**src/rtl/qual.sv**
```systemverilog
// Trigger qualifier: turns the first rising edge on any din bit (while start is high)
// into one four-phase write/write_ack handshake. Define QUAL_INPUT_SYNC_EN to add a
// two-flop synchronizer on din.
module qual #(
  parameter int L = 4
) (
  input  logic         aclk,
  input  logic         areset,
  input  logic         start,
  input  logic [L-1:0] din,
  output logic         write,
  input  logic         write_ack
);

  typedef enum logic [1:0] {
    IDLE    = 2'd0,
    REQ     = 2'd1,
    RELEASE = 2'd2
  } state_t;

  state_t       state;
  state_t       state_nxt;
  logic [L-1:0] din_q;
  logic [L-1:0] din_d;
  logic [L-1:0] rise;
  logic         evt;

`ifdef QUAL_INPUT_SYNC_EN
  logic [L-1:0] sync_p0;
  logic [L-1:0] sync_p1;

  // Synchronizer stages: din may be asynchronous to aclk
  always_ff @(posedge aclk or posedge areset) begin
    if (areset) begin
      sync_p0 <= '0;
      sync_p1 <= '0;
    end else begin
      sync_p0 <= din;
      sync_p1 <= sync_p0;
    end
  end

  assign din_q = sync_p1;
`else
  assign din_q = din;
`endif

  // Edge-detector delay stage, free running regardless of start or state
  always_ff @(posedge aclk or posedge areset) begin
    if (areset) begin
      din_d <= '0;
    end else begin
      din_d <= din_q;
    end
  end

  assign rise = din_q & ~din_d;
  assign evt  = start & (|rise);

  // Events outside IDLE fall through the default hold and are simply lost
  always_comb begin
    state_nxt = state;
    unique case (state)
      IDLE:    if (evt)        state_nxt = REQ;
      REQ:     if (write_ack)  state_nxt = RELEASE;
      RELEASE: if (!write_ack) state_nxt = IDLE;
      default:                 state_nxt = IDLE;
    endcase
  end

  // write is registered from the next state so it changes on the same edge as the FSM
  always_ff @(posedge aclk or posedge areset) begin
    if (areset) begin
      state <= IDLE;
      write <= 1'b0;
    end else begin
      state <= state_nxt;
      write <= (state_nxt == REQ);
    end
  end

endmodule

```
**config.mk**
```make
export PLATFORM = ihp-sg13g2
export DESIGN_NAME = qual
export DESIGN_NICKNAME = d
export VERILOG_FILES = /design/src/rtl/qual.sv
export SDC_FILE = /design/constraint.sdc
export NUM_CORES = 1
export LEC_CHECK = 0
export BUFFER_PORTS_ARGS = -buffer_cell sg13g2_buf_2
export CAP_MARGIN = 10
export CELL_PAD_IN_SITES_DETAIL_PLACEMENT = 1
export CELL_PAD_IN_SITES_GLOBAL_PLACEMENT = 1
export CORE_AREA = 25 25 88 91
export DETAILED_ROUTE_END_ITERATION = 10
export DIE_AREA = 0 0 113 116
export PLACE_DENSITY_LB_ADDON = 0.1
export SETUP_SLACK_MARGIN = 0.05
export SYNTH_ARGS = -nofsm -noshare
export SYNTH_HDL_FRONTEND = slang
export SYNTH_SLANG_ARGS = --single-unit
```
**constraint.sdc**
```tcl
create_clock -name aclk -period 1 [get_ports aclk]
set_input_delay 0.1 -clock aclk [delete_from_list [all_inputs] [get_ports aclk]]
set_output_delay 0.1 -clock aclk [all_outputs]
set_load 0.02 [all_outputs]
```
==> results by group, run 1 <==
Synth
  • Cell accounting for the most synthesized area: sg13g2_dfrbpq_1
  • Syn. warnings: 1
  • Mapped Area: 417.3 sq um
  • Number of register bits inferred by synthesis: 6
  • Post-synthesis cell type count: 9
  • Most frequently used flop master after synthesis: sg13g2_dfrbpq_1
  • Top cells by area in the synthesized netlist: sg13g2_dfrbpq_1 (70%), sg13g2_nand2b_1 (6.5%), sg13g2_nor3_1 (4.3%)
  • Sequential element share of the synthesized area: 0.7043
  • Most common cell in the netlist: sg13g2_dfrbpq_1
  • Number of cells produced by synthesis: 19
  • Net count after synthesis: 27
  • Synth top area share: 0.7043
  • Commonest cells post-synth: sg13g2_dfrbpq_1 (6), sg13g2_inv_1 (3), sg13g2_nand2b_1 (3), sg13g2_nor3_1 (2)
  • Avg Cell Area, Syn: 21.96 sq um

Timing
  • Count of final hold-check violations: 0
  • Total of endpoints with negative setup slack in the final report: 0
  • Max Clock Skew: 0.0002371 ns
  • Number of max-fanout violations in the final report: 0
  • Fmax: 1662 MHz
  • Setup repair after global routing missed its margin: no
  • Pin slew with the least headroom to its limit: 0.1751 ns
  • Final worst-path cycle share: 0.6016
  • Final Max Slew Viols: 0
  • TNS Setup: 0 ns
  • Time the worst path needs with I/O delays and setup: 0.6016 ns
  • Worst slew margin relative to its limit: 0.9302

Floorplan
  • I/O Pins: 9
  • Effective utilization at floorplan: 0.1041
  • Tapcells: 0
  • Y dimension of the die: 116 um
  • Chip Width: 113 um
  • Floorplan Core Area: 0.004010 sq mm
  • Site row count: 17
  • Overall die area: 0.01311 sq mm

Drt
  • Antenna Nets Post-Route: 0
  • Amount of wire on Metal3 after detailed routing: 462 um
  • Wire length on Metal2: 396 um
  • Sum of Metal4 wire segment lengths after detailed routing: 0 um
  • Vias per std cell: 5.033
  • Detailed Routing Iterations Pass 1: 2
  • Detailed-route via count: 151
  • Post-detailed-routing wire length: 859 um
  • DR WL/cell: 28.63 um
  • Number of DRC violations after detailed-routing iteration 0: 13
  • Drt drc: 0

GRT
  • Number of antenna violations at the first check in global routing: 0
  • First-pass GRT wire length: 1216 um
  • Metal4 track demand over resource: 0
  • Metal3 track utilization from global routing: 0.02156
  • Routing usage on Metal2: 0.02180
  • Aggregate global-route resource usage: 0.01088
  • Pin count of the biggest net entering global routing: 7
  • Vias in the first global route: 174
  • Leftover overflow at the end of global routing: 0
  • Most utilized layer in the global route result: Metal2

Worst setup path
  • Startpoint kind of the worst setup timing path: flip-flop
  • Worst reg2reg startpoint: din_d[0]$_DFF_PP0_
  • Cell with the largest stage delay on the worst path: sg13g2_dfrbpq_1
  • Signal arrival time at the worst endpoint: 0.63 ns
  • Buffers & Inverters on Critical Path: 0
  • Cell depth of the worst flop-to-flop path: 3
  • Category of the worst setup path capture point: flip-flop
  • Setup slack, reg-to-reg: 0.40 ns
  • Setup CP Type: flip-flop to flip-flop
  • Capture instance of the worst register-to-register path: state[0]$_DFF_PP0_
  • Biggest cell delay along the critical path: 0.17 ns
  • Largest fanout of any net on the critical path: 1
  • Required time of the critical path: 1.03 ns
  • Chain of cells forming the critical path: nand2b_1 > nand4_1 > a21o_1
  • Critical path's top delay family: simple AND/OR/NAND/NOR gates

Cells and area
  • Storage cell area: 293.9 sq um
  • Antenna diode count: 0
  • Cell area after layout: 517.1 sq um
  • Utilization after layout: 0.1290
  • Share of post-route cells with drive strength above 1: 0.4000
  • Post-layout net count: 40
  • Synthesis-to-finish area growth: 23.91%
  • Area used by multi-input combinational logic: 107.1 sq um
  • Number of fillers in the final layout: 311

Clocking
  • H-tree lvl count: 1
  • Post-cts hold buffer count: 0
  • Root Buffer: sg13g2_buf_2
  • Number of resized instances in the post-cts repair step: 0
  • Setup bufs post-CTS: 0
  • Sinks on the clock net: 6
  • CTS Buffer Depth: 2
  • Total CTS buffers: 3
  • TritonCTS clock tree: done
  • Clock insertion delay at the later pin of the skew report: 0.14 ns
  • Clock transition at the register clock pins on the worst setup and hold paths after CTS: 0.04 ns

Power and ir drop
  • Max rail drop VDD: 5598 uV
  • Static leakage power: 216.2 nW
  • Pwr Density: 1149 mW/mm^2

Status
  • Run status: complete, no violations

Run
  • MaxCap Viol Count: 0

Hold path
  • Hold path startpoint: din[3]
  • Worst hold-check path type: input pin to flip-flop
  • Count of cells along the worst hold path: 1
  • Endpoint of the worst hold-timing path: din_d[3]$_DFF_PP0_

Place
  • Final RePlAce weighted congestion: 0.4929
  • Placed inst area: 489.9 sq um
  • Count of buffers inserted at the top-level ports: 8
## worst max path at each step
| stage | startpoint | to | slack [ns] | cells after the start |
|---|---|---|---|---|
| 2_1_floorplan | state[0]$_DFF_PP0_ | state[0]$_DFF_PP0_ | 0.42 | 3 |
| 3_3_place_gp | din_d[0]$_DFF_PP0_ | state[0]$_DFF_PP0_ | 0.39 | 3 |
| 3_5_place_dp | din_d[0]$_DFF_PP0_ | state[0]$_DFF_PP0_ | 0.39 | 3 |
| 4_1_cts | din_d[0]$_DFF_PP0_ | state[0]$_DFF_PP0_ | 0.38 | 3 |
| 5_1_grt | din_d[3]$_DFF_PP0_ | state[0]$_DFF_PP0_ | 0.33 | 3 |
| 6_report | din_d[0]$_DFF_PP0_ | state[0]$_DFF_PP0_ | 0.40 | 3 |
## registers in the layout, summed over array words and instances, names as in the netlist
register,cells
din_d,4
state,2
## cell usage in the layout (no fill, tap or decap)
master / n
sg13g2_buf_2: 11
sg13g2_a21o_1: 1
sg13g2_xor2_1: 1
sg13g2_inv_1: 3
sg13g2_and2_1: 1
sg13g2_nand2b_1: 3
sg13g2_nor3_1: 2
sg13g2_dfrbpq_1: 6
sg13g2_nand4_1: 1
sg13g2_nand2b_2: 1
## where the power goes
group / internal [W] / total [W] / switching (W)
clock network: 0.0000589 / 0.000114 / 0.0000550
logic: 0.0000490 / 0.0000894 / 0.0000403
registers: 0.000371 / 0.000391 / 0.0000197
## layer usage
metal / part of all wire / vias up
Metal3: 0.54 / 0
Metal4: 0 / 0
Metal2: 0.46 / 64
Metal5: 0 / -
Metal1: - / 87
## cell type report
cell class,count,area share
Sequential cell,6,0.5684
Multi-Input combinational cell,10,0.2070
Timing Repair Buffer,8,0.1404
Clock buffer,3,0.05263
Inverter,3,0.03158
## cells by family after synthesis
kind of cell    share of synthesized area
compound gates                    0.03043
buf+inv                           0.03913
flops                              0.7043
xor+xnor                          0.03478
simple gates                       0.1913
## metrics by stage
stage               total power (W)  cells  setup slack (ns)  hold slack, ns
finish                    0.0005941     30            0.3984         0.04802
global placement          0.0004827     27            0.3893          0.1996
floorplan                 0.0004474     19            0.4166          0.1322
detailed placement        0.0004874     27            0.3866          0.2010
global route              0.0006262     30            0.3344         0.03247
CTS                       0.0006033     30            0.3767         0.04275
## worst reg2reg max path, stage delays in order (launching register included)
cell             delay (ns)
sg13g2_dfrbpq_1        0.17
sg13g2_nand2b_1        0.07
sg13g2_nand4_1         0.13
sg13g2_a21o_1          0.13
Note: power is estimated with default switching activity, not from simulation.
==> run 2, diff against run 1 <==
Clock period 1 ns to 0.8 ns, I/O delays scaled along.
==> results by group, run 2 (synthesis results as in run 1) <==
Status
  • Run status: complete, no violations

Cells and area
  • Share of post-route cells with drive strength above 1: 0.4000
  • Flip-flop count of the largest register after layout: 4
  • Synthesis-to-finish area growth: 23.91%
  • Most used cells in the layout excluding fill and tap cells: sg13g2_buf_2 (11), sg13g2_dfrbpq_1 (6), sg13g2_nand2b_1 (3), sg13g2_inv_1 (3), sg13g2_nor3_1 (2)
  • Antenna diode count: 0
  • Top reg by flops: din_d
  • Post-layout net count: 40
  • Most common cell after layout, fill and taps aside: sg13g2_buf_2
  • Utilization after layout: 0.1290
  • Biggest registers after layout: din_d x4, state x2

Power and ir drop
  • Clock network fraction of total power: 0.186
  • Switching Power: 0.0001382 W
  • Internal Power: 0.0005987 W
  • Switching fraction of total power: 0.1875
  • Portion of total power attributed to sequential cells: 0.663
  • Max rail drop VDD: 3271 uV
  • Combinational cell fraction of total power: 0.151
  • Static leakage power: 215.5 nW
  • Pwr Density: 1425 mW/mm^2

Worst setup path
  • Startpoint kind of the worst setup timing path: flip-flop
  • Biggest cell delay along the critical path: 0.17 ns
  • Crit path capture: state[0]$_DFF_PP0_
  • Capture instance of the worst register-to-register path: state[0]$_DFF_PP0_
  • Required time of the critical path: 0.83 ns
  • Setup CP Type: flip-flop to flip-flop
  • Signal arrival time at the worst endpoint: 0.62 ns
  • Chain of cells forming the critical path: nand2b_1 > nand4_1 > a21o_1
  • Largest fanout of any net on the critical path: 1
  • Category of the worst setup path capture point: flip-flop
  • Setup slack, reg-to-reg: 0.21 ns
  • Critical path's top delay family: simple AND/OR/NAND/NOR gates
  • Cell depth of the worst flop-to-flop path: 3
  • CP startpoint: din_d[0]$_DFF_PP0_
  • Crit path depth: 3
  • Buffers & Inverters on Critical Path: 0
  • Cell with the largest stage delay on the worst path: sg13g2_dfrbpq_1
  • Worst reg2reg startpoint: din_d[0]$_DFF_PP0_

Timing
  • Pin slew with the least headroom to its limit: 0.1738 ns
  • Setup repair after global routing missed its margin: no
  • Final worst-path cycle share: 0.7410
  • Fmax: 1687 MHz
  • Count of final hold-check violations: 0
  • Max Clock Skew: 0.002057 ns
  • Final Max Slew Viols: 0
  • Worst slew margin relative to its limit: 0.9307
  • Total of endpoints with negative setup slack in the final report: 0
  • TNS Setup: 0 ns
  • Number of max-fanout violations in the final report: 0
  • Time the worst path needs with I/O delays and setup: 0.5928 ns

GRT
  • Pin count of the biggest net entering global routing: 7
  • Leftover overflow at the end of global routing: 0
  • Aggregate global-route resource usage: 0.01072
  • First-pass GRT wire length: 1245 um
  • Vias in the first global route: 208
  • Number of antenna violations at the first check in global routing: 0

Drt
  • Antenna Nets Post-Route: 0
  • Detailed-route via count: 155
  • Vias per std cell: 5.167
  • Post-detailed-routing wire length: 825 um
  • Drt drc: 0
  • Detailed Routing Iterations Pass 1: 2
  • DR WL/cell: 27.50 um
  • Number of DRC violations after detailed-routing iteration 0: 16

Clocking
  • Setup bufs post-CTS: 0
  • CTS Buffer Depth: 2
  • TritonCTS clock tree: done
  • Clock insertion delay at the later pin of the skew report: 0.14 ns
  • Clock transition at the register clock pins on the worst setup and hold paths after CTS: 0.04 ns
  • H-tree lvl count: 1
  • Total CTS buffers: 3
  • Sinks on the clock net: 6
  • Root Buffer: sg13g2_buf_2
  • Post-cts hold buffer count: 0
  • Number of resized instances in the post-cts repair step: 0

Run
  • MaxCap Viol Count: 0

Floorplan
  • I/O Pins: 9
  • Floorplan Core Area: 0.004010 sq mm
  • Tapcells: 0
  • Effective utilization at floorplan: 0.1041
  • Site row count: 17
  • Y dimension of the die: 116 um
  • Overall die area: 0.01311 sq mm
  • Chip Width: 113 um

Hold path
  • Worst hold-check path type: input pin to flip-flop

Place
  • Final RePlAce weighted congestion: 0.4932
  • Count of buffers inserted at the top-level ports: 8
-- run 2: worst register-to-register path: stages, from the launching register on --
cell	delay [ns]
sg13g2_dfrbpq_1	0.17
sg13g2_nand2b_1	0.07
sg13g2_nand4_1	0.12
sg13g2_a21o_1	0.13
-- run 2: final cells by class --
type | count | area, sq um
Fill cell | 320 | 3493
Sequential cell | 6 | 293.9
Multi-Input combinational cell | 10 | 107.1
Timing Repair Buffer | 8 | 72.58
Clock buffer | 3 | 27.22
Inverter | 3 | 16.33
-- run 2: power by group through the flow --
stage | Combinational (W) | Sequential (W) | Clock, W
detailed placement | 0.000114 | 0.000494 | 0
global route | 0.000125 | 0.000496 | 0.000156
CTS | 0.000114 | 0.000490 | 0.000142
floorplan | 0.0000567 | 0.000503 | 0
finish | 0.000111 | 0.000489 | 0.000137
global placement | 0.000114 | 0.000489 | 0
-- run 2: through the flow --
stage / setup WS [ns] / area, sq um / total power [W] / hold WS [ns] / std cells
final: 0.2072 / 517.1 / 0.0007371 / 0.02964 / 30
after global routing: 0.1626 / 517.1 / 0.0007775 / 0.01958 / 30
after CTS: 0.1929 / 517.1 / 0.0007457 / 0.02795 / 30
after detailed placement: 0.2018 / 489.9 / 0.0006075 / 0.1808 / 27
after global placement: 0.1868 / 489.9 / 0.0006036 / 0.1796 / 27
after floorplan: 0.2166 / 417.3 / 0.0005592 / 0.1122 / 19
-- run 2: worst min-delay path by stage --
stage	slack (ns)	endpoint	cells after the start	start
global placement	0.18	din_d[0]$_DFF_PP0_	1	din[0]
detailed placement	0.18	din_d[2]$_DFF_PP0_	1	din[2]
floorplan	0.11	din_d[0]$_DFF_PP0_	0	din[0]
finish	0.03	din_d[2]$_DFF_PP0_	1	din[2]
global route	0.02	din_d[0]$_DFF_PP0_	1	din[0]
CTS	0.03	din_d[0]$_DFF_PP0_	1	din[0]
-- run 2: layer usage --
metal | share of wire | global-route usage | wire length, um
Metal4 | 0 | 0 | 0
Metal3 | 0.56 | 0.02240 | 466
Metal2 | 0.43 | 0.02004 | 358
Metal5 | 0 | 0 | 0
==> run 3, diff against run 2 <==
Settings changed: ABC_AREA set to 1.
==> results by group, run 3 <==
Worst setup path
  • Capture instance of the worst register-to-register path: state[0]$_DFF_PP0_
  • Worst reg2reg startpoint: state[0]$_DFF_PP0_
  • Cell depth of the worst flop-to-flop path: 3
  • Largest fanout of any net on the critical path: 5
  • Cell with the largest stage delay on the worst path: sg13g2_dfrbpq_1
  • Biggest cell delay along the critical path: 0.23 ns
  • Crit path depth: 1
  • Required time of the critical path: 0.72 ns
  • Category of the worst setup path capture point: primary output
  • Startpoint kind of the worst setup timing path: flip-flop
  • Crit path capture: write
  • Setup slack, reg-to-reg: 0.27 ns
  • Critical path's top delay family: flip-flops
  • Setup CP Type: flip-flop to primary output
  • Chain of cells forming the critical path: buf_2
  • Buffers & Inverters on Critical Path: 1
  • Signal arrival time at the worst endpoint: 0.51 ns
  • CP startpoint: state[0]$_DFF_PP0_

Clocking
  • Clock insertion delay at the later pin of the skew report: 0.15 ns
  • H-tree lvl count: 1
  • Clock transition at the register clock pins on the worst setup and hold paths after CTS: 0.04 ns
  • Total CTS buffers: 3
  • Number of resized instances in the post-cts repair step: 0
  • Root Buffer: sg13g2_buf_2
  • Post-cts hold buffer count: 0
  • Sinks on the clock net: 6
  • TritonCTS clock tree: done
  • Setup bufs post-CTS: 0
  • CTS Buffer Depth: 2

Cells and area
  • Post-layout net count: 47
  • Antenna diode count: 0
  • Synthesis-to-finish area growth: 20.91%
  • Number of cells in the finished layout apart from fillers: 37
  • Most common cell after layout, fill and taps aside: sg13g2_buf_2
  • Most used cells in the layout excluding fill and tap cells: sg13g2_buf_2 (11), sg13g2_nor2_2 (6), sg13g2_dfrbpq_1 (6)
  • Flip-flop count of the largest register after layout: 4
  • Cell area after layout: 577.0 sq um
  • Biggest registers after layout: din_d x4, state x2
  • Share of post-route cells with drive strength above 1: 0.5946
  • Top reg by flops: din_d

Synth
  • Synth top area share: 0.6160
  • Number of cells produced by synthesis: 26
  • Avg Cell Area, Syn: 18.35 sq um
  • Post-synthesis cell type count: 10
  • Number of register bits inferred by synthesis: 6
  • Net count after synthesis: 34
  • Mapped Area: 477.2 sq um
  • Sequential element share of the synthesized area: 0.6160
  • Top cells by area in the synthesized netlist: sg13g2_dfrbpq_1 (62%), sg13g2_nor2_2 (14%), sg13g2_inv_2 (4.6%)
  • Most frequently used flop master after synthesis: sg13g2_dfrbpq_1
  • Cell accounting for the most synthesized area: sg13g2_dfrbpq_1
  • Syn. warnings: 1
  • Commonest cells post-synth: sg13g2_dfrbpq_1 (6), sg13g2_nor2_2 (6), sg13g2_inv_1 (3), sg13g2_inv_2 (3), sg13g2_nand2_1 (3)

Timing
  • Max Clock Skew: 0.005134 ns
  • TNS Setup: 0 ns
  • Fmax: 1697 MHz
  • Worst Slack Setup Final: 0.2108 ns
  • Count of final hold-check violations: 0
  • Time the worst path needs with I/O delays and setup: 0.5892 ns
  • Worst slew margin relative to its limit: 0.9299
  • Setup repair after global routing missed its margin: no
  • Pin slew with the least headroom to its limit: 0.1756 ns
  • Number of max-fanout violations in the final report: 0
  • Final Max Slew Viols: 0
  • Total of endpoints with negative setup slack in the final report: 0
  • Final worst-path cycle share: 0.7365

GRT
  • Pin count of the biggest net entering global routing: 7
  • Most utilized layer in the global route result: Metal3
  • Routing usage on Metal2: 0.02286
  • Metal4 track demand over resource: 0
  • Vias in the first global route: 232
  • Leftover overflow at the end of global routing: 0
  • Aggregate global-route resource usage: 0.01174
  • First-pass GRT wire length: 1411 um
  • Metal3 track utilization from global routing: 0.02380
  • Number of antenna violations at the first check in global routing: 0

Run
  • MaxCap Viol Count: 0

Drt
  • Detailed-route via count: 176
  • Detailed Routing Iterations Pass 1: 2
  • Post-detailed-routing wire length: 921 um
  • Number of DRC violations after detailed-routing iteration 0: 3
  • DR WL/cell: 24.89 um
  • Antenna Nets Post-Route: 0
  • Drt drc: 0
  • Vias per std cell: 4.757

Floorplan
  • Overall die area: 0.01311 sq mm
  • I/O Pins: 9
  • Floorplan Core Area: 0.004010 sq mm
  • Effective utilization at floorplan: 0.1190
  • Tapcells: 0
  • Y dimension of the die: 116 um
  • Chip Width: 113 um
  • Site row count: 17

Hold path
  • Worst hold-check path type: input pin to flip-flop

Power and ir drop
  • Static leakage power: 213.8 nW
  • Max rail drop VDD: 3471 uV
  • Pwr Density: 1178 mW/mm^2

Place
  • Placed wire-length estimate after detailed placement: 746.9 um
  • Count of buffers inserted at the top-level ports: 8
  • Placed inst area: 549.8 sq um
  • Pre-CTS setup slack: 0.2852 ns
  • Placed Instances: 34
  • Final RePlAce weighted congestion: 0.4906

Status
  • Run status: complete, no violations
[run 3: cell types whose count changed after synthesis, sizes merged]
cell and delta:
nor2 +6, nand3b +1, o21ai +1, and2 -1
inv +4, xor2 -1, a21o -1, nor3 -1
a21oi +1, nand4 -1, nand2b -4, nand2 +3
[run 3: how the worst min path moves through the flow]
stage | depth (start not counted) | startpoint | slack, ns | endpoint
2_1_floorplan | 0 | din[0] | 0.11 | din_d[0]$_DFF_PP0_
3_3_place_gp | 1 | din[2] | 0.18 | din_d[2]$_DFF_PP0_
3_5_place_dp | 1 | din[1] | 0.18 | din_d[1]$_DFF_PP0_
4_1_cts | 1 | din[0] | 0.02 | din_d[0]$_DFF_PP0_
5_1_grt | 1 | din[0] | 0.01 | din_d[0]$_DFF_PP0_
6_report | 1 | din[0] | 0.03 | din_d[0]$_DFF_PP0_
[run 3: stage by stage]
step                utilization  hold slack (ns)  total power [W]
floorplan                     -           0.1122        0.0005060
global placement         0.1371           0.1825        0.0005374
detailed placement       0.1371           0.1830        0.0005416
CTS                      0.1439          0.01919        0.0006928
global route             0.1439          0.01129        0.0007163
finish                   0.1439          0.02726        0.0006794
[run 3: report_power, final]
group | internal, W | switching, W
Combinational | 0.0000371 | 0.0000363
Clock | 0.0000737 | 0.0000707
Sequential | 0.000441 | 0.0000207
Total | 0.000552 | 0.000128
[run 3: cell type report]
type,count,area [sq um]
inverters,7,48.99
fillers,309,3433
repair buffers,8,72.58
multi-input cells,13,134.3
clock buffers,3,27.22
flip-flops and latches,6,293.9
[run 3: per-layer routing]
layer / vias to the layer above / routed length, um
Metal5: - / 0
Metal4: 0 / 0
Metal3: 0 / 506
Metal2: 73 / 414
Metal1: 103 / -
[run 3: cell families after synthesis]
group | Yosys count | synth area share
and+or+nand+nor | 11 | 0.2433
buffers and inverters | 7 | 0.1027
DFF | 6 | 0.6160
AOI/OAI and AO/OA | 2 | 0.03802
